### src/rtl/card_shoe_pkg.sv
// ============================================================================
// Module      : card_shoe_pkg
// Description : Shared deck constants, state encoding and index helper for the
//               card shoe and its decode logic.
// Revision    : 1.0 - initial release
// ============================================================================
`timescale 1ns/1ps
`default_nettype none

package card_shoe_pkg;

    localparam int DECK_CARDS = 52;
    localparam int RANKS      = 13;
    localparam int FACE_VALUE = 10;

    localparam int IDX_W   = 6;
    localparam int VALUE_W = 5;
    localparam int RANK_W  = 4;
    localparam int SUIT_W  = 2;
    localparam int LEFT_W  = 6;

    typedef enum logic [1:0] {
        ST_IDLE    = 2'd0,
        ST_SCAN    = 2'd1,
        ST_DELIVER = 2'd2
    } shoe_state_e;

    // Deck index successor; wraps at the last card so 52..63 never appear.
    function automatic logic [IDX_W-1:0] next_idx(input logic [IDX_W-1:0] idx);
        return (idx == IDX_W'(DECK_CARDS - 1)) ? '0 : idx + 1'b1;
    endfunction

endpackage

`default_nettype wire

### src/rtl/card_shoe_index_decode.sv
// ============================================================================
// Module      : shoe_index_decode
// Description : Combinational deck index to rank / suit / blackjack value.
// Revision    : 1.0 - initial release
// ============================================================================
`timescale 1ns/1ps
`default_nettype none

module shoe_index_decode
    import card_shoe_pkg::*;
(
    input  logic [IDX_W-1:0]   index_i,
    output logic [RANK_W-1:0]  rank_o,
    output logic [SUIT_W-1:0]  suit_o,
    output logic [VALUE_W-1:0] value_o
);

    logic [IDX_W-1:0]  rem;
    logic [RANK_W-1:0] rank;

    // Division by 13 resolved as a compare chain against the suit boundaries.
    always_comb begin
        suit_o = '0;
        rem    = index_i;
        if (index_i >= IDX_W'(3 * RANKS)) begin
            suit_o = 2'd3;
            rem    = index_i - IDX_W'(3 * RANKS);
        end else if (index_i >= IDX_W'(2 * RANKS)) begin
            suit_o = 2'd2;
            rem    = index_i - IDX_W'(2 * RANKS);
        end else if (index_i >= IDX_W'(RANKS)) begin
            suit_o = 2'd1;
            rem    = index_i - IDX_W'(RANKS);
        end
        rank    = RANK_W'(rem + 6'd1);
        rank_o  = rank;
        value_o = (rank > 4'd10) ? VALUE_W'(FACE_VALUE) : {1'b0, rank};
    end

endmodule

`default_nettype wire

### src/rtl/card_shoe.sv
// ============================================================================
// Module      : card_shoe
// Description : Single-deck card shoe answering draw requests with one undealt
//               card, scanning the dealt bitmap from a free-running pointer.
// Revision    : 1.0 - initial release
// ============================================================================
`timescale 1ns/1ps
`default_nettype none

module card_shoe
    import card_shoe_pkg::*;
(
    input  logic               Clock,
    input  logic               reset_n,
    input  logic               draw_req,
    input  logic               shuffle,
    output logic               card_valid,
    output logic [VALUE_W-1:0] card_value,
    output logic [RANK_W-1:0]  card_rank,
    output logic [SUIT_W-1:0]  card_suit,
    output logic               busy,
    output logic               empty,
    output logic [LEFT_W-1:0]  cards_left,
    output logic               draw_err
);

    shoe_state_e               state_q, state_d;
    logic [DECK_CARDS-1:0]     dealt_q, dealt_d;
    logic [IDX_W-1:0]          rand_ptr_q;
    logic [IDX_W-1:0]          scan_idx_q, scan_idx_d;
    logic [LEFT_W-1:0]         cards_left_q, cards_left_d;
    logic [RANK_W-1:0]         rank_q, rank_d;
    logic [SUIT_W-1:0]         suit_q, suit_d;
    logic [VALUE_W-1:0]        value_q, value_d;
    logic                      draw_err_q, draw_err_d;

    logic [RANK_W-1:0]         dec_rank;
    logic [SUIT_W-1:0]         dec_suit;
    logic [VALUE_W-1:0]        dec_value;

    shoe_index_decode u_decode (
        .index_i (scan_idx_q),
        .rank_o  (dec_rank),
        .suit_o  (dec_suit),
        .value_o (dec_value)
    );

    always_comb begin
        state_d      = state_q;
        dealt_d      = dealt_q;
        scan_idx_d   = scan_idx_q;
        cards_left_d = cards_left_q;
        rank_d       = rank_q;
        suit_d       = suit_q;
        value_d      = value_q;
        draw_err_d   = 1'b0;

        case (state_q)
            ST_IDLE: begin
                if (draw_req && !shuffle) begin
                    if (cards_left_q == '0) begin
                        draw_err_d = 1'b1;
                    end else begin
                        scan_idx_d = rand_ptr_q;
                        state_d    = ST_SCAN;
                    end
                end
            end
            ST_SCAN: begin
                if (!dealt_q[scan_idx_q]) begin
                    dealt_d[scan_idx_q] = 1'b1;
                    rank_d              = dec_rank;
                    suit_d              = dec_suit;
                    value_d             = dec_value;
                    cards_left_d        = cards_left_q - 6'd1;
                    state_d             = ST_DELIVER;
                end else begin
                    scan_idx_d = next_idx(scan_idx_q);
                end
            end
            ST_DELIVER: state_d = ST_IDLE;
            default:    state_d = ST_IDLE;
        endcase

        // Shuffle returns every card, including one being delivered this cycle.
        if (shuffle) begin
            dealt_d      = '0;
            cards_left_d = LEFT_W'(DECK_CARDS);
            state_d      = ST_IDLE;
        end
    end

    always_ff @(posedge Clock) begin
        if (!reset_n) begin
            state_q      <= ST_IDLE;
            dealt_q      <= '0;
            rand_ptr_q   <= '0;
            scan_idx_q   <= '0;
            cards_left_q <= LEFT_W'(DECK_CARDS);
            rank_q       <= '0;
            suit_q       <= '0;
            value_q      <= '0;
            draw_err_q   <= 1'b0;
        end else begin
            state_q      <= state_d;
            dealt_q      <= dealt_d;
            rand_ptr_q   <= next_idx(rand_ptr_q);
            scan_idx_q   <= scan_idx_d;
            cards_left_q <= cards_left_d;
            rank_q       <= rank_d;
            suit_q       <= suit_d;
            value_q      <= value_d;
            draw_err_q   <= draw_err_d;
        end
    end

    assign card_valid = (state_q == ST_DELIVER);
    assign busy       = (state_q != ST_IDLE);
    assign empty      = (cards_left_q == '0);
    assign cards_left = cards_left_q;
    assign card_rank  = rank_q;
    assign card_suit  = suit_q;
    assign card_value = value_q;
    assign draw_err   = draw_err_q;

endmodule

`default_nettype wire

### config.mk
export PLATFORM = ihp-sg13g2
export DESIGN_NAME = card_shoe
export DESIGN_NICKNAME = d
export VERILOG_FILES = /design/src/rtl/card_shoe_pkg.sv /design/src/rtl/card_shoe_index_decode.sv /design/src/rtl/card_shoe.sv
export SDC_FILE = /design/constraint.sdc
export NUM_CORES = 1
export LEC_CHECK = 0
export BUFFER_PORTS_ARGS = -buffer_cell sg13g2_buf_2
export CORE_AREA = 20 20 156 159
export CTS_CLUSTER_DIAMETER = 80
export DETAILED_ROUTE_END_ITERATION = 8
export DIE_AREA = 0 0 176 179
export PLACE_DENSITY = 0.68
export SLEW_MARGIN = 10
export SYNTH_ARGS = -nofsm -noshare
export SYNTH_HDL_FRONTEND = slang
export SYNTH_SLANG_ARGS = --single-unit
### constraint.sdc
create_clock -name Clock -period 2.4 [get_ports Clock]
set_input_delay 0.48 -clock Clock [delete_from_list [all_inputs] [get_ports Clock]]
set_output_delay 0.48 -clock Clock [all_outputs]
set_load 0.01 [all_outputs]
# Yosys cells after proc, flatten, opt, wreduce, memory -nomap -nowiden
# Cells that the tools add are included.
[totals]
ff_bits = 84
latchBits = 0
ram_bits = 0
romBits = 0
out_inout_bits = 21
n_memories = 0
[classes]
n_addsub = 7
n_mul = 0
n_div = 0
magnitude_cmp = 6
n_eq_ne = 8
shift = 0
n_mux = 21
n_bitwise = 3
n_reduce_logical = 13
[op_table]
columns = ["cell", "n"]
rows = [
  ["52-bit OR", 1],
  ["6-bit two-way mux", 4],
  ["4-bit two-way mux", 4],
  ["6-bit by 1-bit adder with 6-bit output, second input constant", 2],
  ["6-bit equality test, second input constant", 2],
  ["6-bit case mux with 2 select lines", 1],
  ["2-bit two-way mux", 5],
  ["2-bit != test, second input constant", 4],
  ["4-bit subtractor, second input constant", 2],
  ["6-bit by 7-bit less-than comparator with 1-bit output, second input constant", 1],
  ["1-bit binary-select mux with 6-bit select", 1],
  ["1-bit demux with 6-bit select", 1],
  ["6-bit by 1-bit greater-or-equal comparator with 1-bit output, second input constant", 1],
  ["6-bit by 4-bit greater-or-equal comparator with 1-bit output, second input constant", 1],
  ["6-bit by 5-bit greater-or-equal comparator with 1-bit output, second input constant", 1],
  ["6-bit greater-or-equal comparator, second input constant", 1],
  ["6-bit zero test", 1],
  ["3-bit AND reduction", 2],
  ["6-bit by 1-bit subtractor with 6-bit output, second input constant", 1],
  ["4-bit by 1-bit adder with 4-bit output, second input constant", 1],
  ["4-bit greater-than comparator, second input constant", 1],
  ["1-bit two-way mux", 4],
  ["2-bit case mux with 2 select lines", 1],
  ["4-bit AND reduction", 1],
  ["10 further kinds", 14],
]

# Longest topological paths before layout
[depth]
word_depth = 7
depth_mapped = 12

# Modules after synthesis
# Synthesis repeated with hierarchy kept, for this count alone.
[hier_totals]
hier_cells = 587
area_unflattened_um2 = 9394.7
[by_module_without_submodules]
columns = ["module", "n_inst", "cells_per_inst", "area_each_um2", "seq_area_each_um2"]
rows = [
  ["card_shoe", 1, 468, 8133.9, 4115.1],
  ["shoe_index_decode", 1, 119, 1260.7, 0.0],
]

# Least setup slack after synthesis
# No wires, ideal clock.
[synth_path]
kind = "register to register"
start = "register scan_idx_q[1]"
end = "register rank_q[3], in the netlist card_rank[3]"
arrival_time_ns = 1.392
slack_ns = 0.891
stages_incl_launch_ff = 11
synth_period_minus_slack_ns = 1.509
path_cell_list = "dfrbpq_1 -> buf_8 -> buf_8 -> mux2_1 -> mux4_1 -> a22oi_1 -> o21ai_1 -> nor3_2 -> buf_8 -> mux2_1 -> and2_1"
[synth_via]
elab_chain_cells = 5
elab_cells_between_ends = 14
classes_between = "add/sub (4); order compare (3); mux (5); bitwise (1); reduce/logical (1)"
[synth_rtl]
columns = ["item", "line", "text"]
rows = [
  ["start, declared", "card_shoe.sv:30", "logic [IDX_W-1:0] scan_idx_q, scan_idx_d;"],
  ["start signal, assigned", "card_shoe.sv:108", "scan_idx_q <= scan_idx_d;"],
  ["6-bit by 4-bit greater-or-equal comparator with 1-bit output or 4-bit subtractor (tied branches)", "card_shoe_index_decode.sv:31, card_shoe_index_decode.sv:33", ""],
  ["4-bit two-way mux", "card_shoe_index_decode.sv:31", "end else if (index_i >= IDX_W'(RANKS)) begin"],
  ["4-bit two-way mux", "card_shoe_index_decode.sv:28", "end else if (index_i >= IDX_W'(2 * RANKS)) begin"],
  ["4-bit two-way mux", "card_shoe_index_decode.sv:25", "if (index_i >= IDX_W'(3 * RANKS)) begin"],
  ["4-bit by 1-bit adder with 4-bit output", "card_shoe_index_decode.sv:35", "rank = RANK_W'(rem + 6'd1);"],
  ["end signal, assigned", "card_shoe.sv:110", "rank_q <= rank_d;"],
  ["end, declared", "card_shoe.sv:32", "logic [RANK_W-1:0] rank_q, rank_d;"],
]
# Parallel ways exist; a longest one is shown, timed or not. The select of a mux whose other input is x is not followed.
# A chain may end at the register's enable or synchronous reset.

# Worst setup path in the final report
[layout_path]
start = "register scan_idx_q[1]"
end = "register dealt_q[44]"
[layout_via]
elab_chain_cells = 5
elab_cells_between_ends = 10
classes_between = "order compare (2); mux (4); bitwise (2); reduce/logical (2)"
[layout_rtl]
columns = ["item", "line", "text"]
rows = [
  ["6-bit by 7-bit less-than comparator with 1-bit output (implied by the code) or 6-bit by 1-bit greater-or-equal comparator with 1-bit output (tied branches)", "card_shoe.sv:71", "dealt_d[scan_idx_q] = 1'b1;"],
  ["1-bit logical AND (implied by the code)", "card_shoe.sv:71", ""],
  ["1-bit two-way mux (implied by the code)", "card_shoe.sv:71", ""],
  ["1-bit demux with 6-bit select", "card_shoe.sv:71", ""],
  ["52-bit OR (no line)", "-", ""],
  ["end signal, assigned", "card_shoe.sv:106", "dealt_q <= dealt_d;"],
  ["end, declared", "card_shoe.sv:28", "logic [DECK_CARDS-1:0] dealt_q, dealt_d;"],
]
# Parallel ways exist; a longest one is shown, timed or not. The select of a mux whose other input is x is not followed.

==> impl_metrics.py <==
metrics = {
    "setup_path": {
        "cp-start-kind": "register",
        "crit_type": "register to register",
        "r2r-start": "scan_idx_q[1]",
        "reg2reg_slack_ns": 0.30,
        "crit_path_end_kind": "register",
        "r2r_end": "dealt_q[44]",
        "critPathTopFamily": "buffers and inverters",
        "path_common_cell": "buf_1",
        "crit_path_cell_trace": "buf_1 > mux2_1 > mux4_1 > a22oi_1 > o21ai_1 > nor3_2 > buf_8 > buf_1 > a21oi_1 > nor2_1",
        "r2r_cells": 10,
        "cp.arrival_ns": 2.31,
        "slowest_delay_ns": 0.29,
        "path_max_fanout": 8,
        "cp_data_required_time_ns": 2.61,
        "critPathSlowestCell": "dfrbpq_1",
        "cp_num_buf_inv": 3,
    },
    "layout": {
        "layout.area.seq_mm2": 0.00402,
        "drive_gt1_share_pct": 7.34,
        "layout_common_cells": "nor2_1 (135), a21oi_1 (86), dfrbpq_1 (82), tiehi (82), buf_1 (56)",
        "stdcell_count": 736,
        "area_growth_pct": 13.2,
        "final_cell_area_mm2": 0.0103,
        "fin_nets": 728,
        "multi_input_area_mm2": 0.00431,
        "antennaDiodeCount": 0,
        "fill_cells": 1055,
        "final_common_cell": "nor2_1",
    },
    "status": {
        "status": "finished with violations",
        "violations": "max-fanout violations",
    },
    "synthesis": {
        "ys_seq_area_share_pct": 44.3,
        "synth-seq-cells": 82,
        "synth_area_leader_cell": "dfrbpq_1",
        "syn_area_mm2": 0.00906,
        "netlist_top_cells_area": "dfrbpq_1 (44%), nor2_1 (11%), a21oi_1 (8.6%)",
        "synth_cells": 594,
        "synth.distinct_cells": 34,
        "syn_avg_cell_area_um2": 15.3,
        "yosysWarnings": 1,
        "synth_top_area_share_pct": 44.3,
    },
    "global_routing": {
        "grt_pass1_wl_um": 27900,
        "grt_pass1_vias": 4439,
        "grtUsageTotal_pct": 7.64,
        "grt_max_degree": 17,
        "overflow": 0,
        "antenna_found_initial": 0,
    },
    "timing": {
        "drv_fanout": 1,
        "setup_viol": 0,
        "clock_skew_ns": 0.00831,
        "final-hold-violation-count": 0,
        "fmax_mhz": 477,
        "finalCritPeriodShare_pct": 87.3,
        "rsz0062_at_grt": "false",
        "drv_slew": 0,
        "max-slew-margin-rel_pct": 80.5,
        "final.min_clock_period_ns": 2.10,
        "tightestPinTransition_ns": 0.489,
        "tns_ns": 0,
    },
    "detailed_routing": {
        "viasPerCell": 6.05,
        "num_vias": 4451,
        "dr.pass1.iters": 4,
        "post_drt_wl_per_cell_um": 23.4,
        "drt_wl_total_um": 17300,
        "dr.first_iter.drc_count": 266,
        "drc": 0,
        "ant_nets": 0,
    },
    "floorplan": {
        "nWellTaps": 0,
        "coreArea_mm2": 0.0185,
        "io_pins": 25,
        "die_h_um": 179,
        "rows": 36,
        "start_util_pct": 49.0,
        "die_width_um": 176,
        "dieArea_mm2": 0.0315,
    },
    "clock_network": {
        "htree_num_levels": 4,
        "cts_tree": "built",
        "root_buffer": "buf_4",
        "cts-resized-gates": 0,
        "clk_pin_slew_ns": 0.03,
        "cts.sink_count": 82,
        "ctsHoldBuffers": 0,
        "cts_buffer_depth": 2,
        "post-cts-setup-buffers": 0,
        "cts_buffers": 17,
        "clock_latency_ns": 0.34,
    },
    "placement": {
        "dpl_cell_area_mm2": 0.00979,
        "portBuffers": 23,
        "routabilityCongestion": 0.489,
        "dpl.hpwl_um": 13200,
        "dp.cells": 705,
    },
    "min_path": {
        "worstHoldPathCells": 2,
        "holdPathEnd": "dealt_q[32]",
        "min_from": "dealt_q[32]",
        "hold_path.class": "register to register",
    },
    "power": {
        "p_leak_nw": 551,
        "power_density_mw_per_mm2": 285,
        "irDropWorstVdd_v": 0.00538,
    },
    "flow_run": {
        "cap_viol_max_count": 0,
    },
}
[area by class of cell]
class,count,area share (%)
Clock inverter,14,0.743
Tie cell,83,5.87
Inverter,14,0.743
Sequential cell,82,39.2
Multi-Input combinational cell,437,42.0
Clock buffer,17,3.82
Timing Repair Buffer,89,7.62
[worst min-delay path: cells and delay by family, from the launching register on]
kind	cells	cell delay [ns]
AND/OR/NAND/NOR	1	0.03
AO/OA/AOI/OAI	1	0.04
flip-flops	1	0.18
[flip-flops by register name (all words and copies together) (netlist names)]
| signal | flops |
|---|---|
| dealt_q | 52 |
| cards_left | 6 |
| rand_ptr_q | 6 |
| scan_idx_q | 6 |
| card_rank | 4 |
| card_value | 3 |
| card_suit | 2 |
| state_q | 2 |
| draw_err | 1 |
[metrics by stage]
| stage | hold slack, ns | utilization (%) | power [W] | setup WS, ns |
|---|---|---|---|---|
| after floorplan | 0.261 | - | 0.00201 | 0.891 |
| after global placement | 0.271 | 53.0 | 0.00204 | 0.381 |
| after detailed placement | 0.275 | 53.0 | 0.00204 | 0.308 |
| after CTS | 0.285 | 55.5 | 0.00294 | 0.293 |
| after global routing | 0.298 | 55.5 | 0.00301 | 0.118 |
| final | 0.283 | 55.5 | 0.00292 | 0.304 |
[cell families after synthesis]
kind of cell,count (synthesis),synth area share (%)
buffers and inverters,73,7.91
AO/OA/AOI/OAI,147,15.6
AND/OR/NAND/NOR,254,23.1
XOR/XNOR,8,1.28
flip-flops,82,44.3
multiplexers,28,7.59
other,2,0.160
[synthesized netlist by cell type]
cell type / instances
buf_4: 1
nand2_2: 1
and3_1: 4
mux2_1: 19
o21ai_1: 38
buf_8: 11
nor2b_1: 11
tielo: 1
nand2_1: 30
a21o_1: 4
nor2_1: 135
tiehi: 1
buf_1: 33
buf_2: 14
and4_1: 1
nor2b_2: 1
xnor2_1: 6
a221oi_1: 9
nand4_1: 6
a22oi_1: 10
mux4_1: 9
a21oi_1: 86
nor4_1: 4
dfrbpq_1: 82
or2_1: 5
and2_1: 9
nor3_2: 2
nor3_1: 13
nand3_1: 13
or3_1: 4
nand2b_1: 11
xor2_1: 2
nand3b_1: 4
inv_1: 14
[report_power, final]
group	internal, W	switching, W	total (W)
combinational	0.0000605	0.0000998	0.000160
clock	0.000520	0.000375	0.000895
sequential	0.00185	0.00000938	0.00186
total	0.00243	0.000484	0.00292
[worst max-delay path by stage]
stage / startpoint / endpoint / cells past startpoint
after floorplan: scan_idx_q[1] / card_rank[3] / 10
after global placement: scan_idx_q[1] / dealt_q[1] / 11
after detailed placement: scan_idx_q[1] / dealt_q[43] / 10
after CTS: scan_idx_q[1] / dealt_q[44] / 10
after global routing: scan_idx_q[1] / dealt_q[44] / 10
final: scan_idx_q[1] / dealt_q[44] / 10
[per-layer routing]
metal / share of wire (%) / vias to the layer above / track usage (%) / routed length [um]
Metal1: - / 2294 / - / -
Metal2: 53 / 2055 / 19.9 / 9190
Metal3: 43 / 102 / 11.6 / 7500
Metal4: 3.3 / 0 / 0.206 / 561
Metal5: 0 / - / 0 / 0
Note: power is estimated with default switching activity, not from simulation.
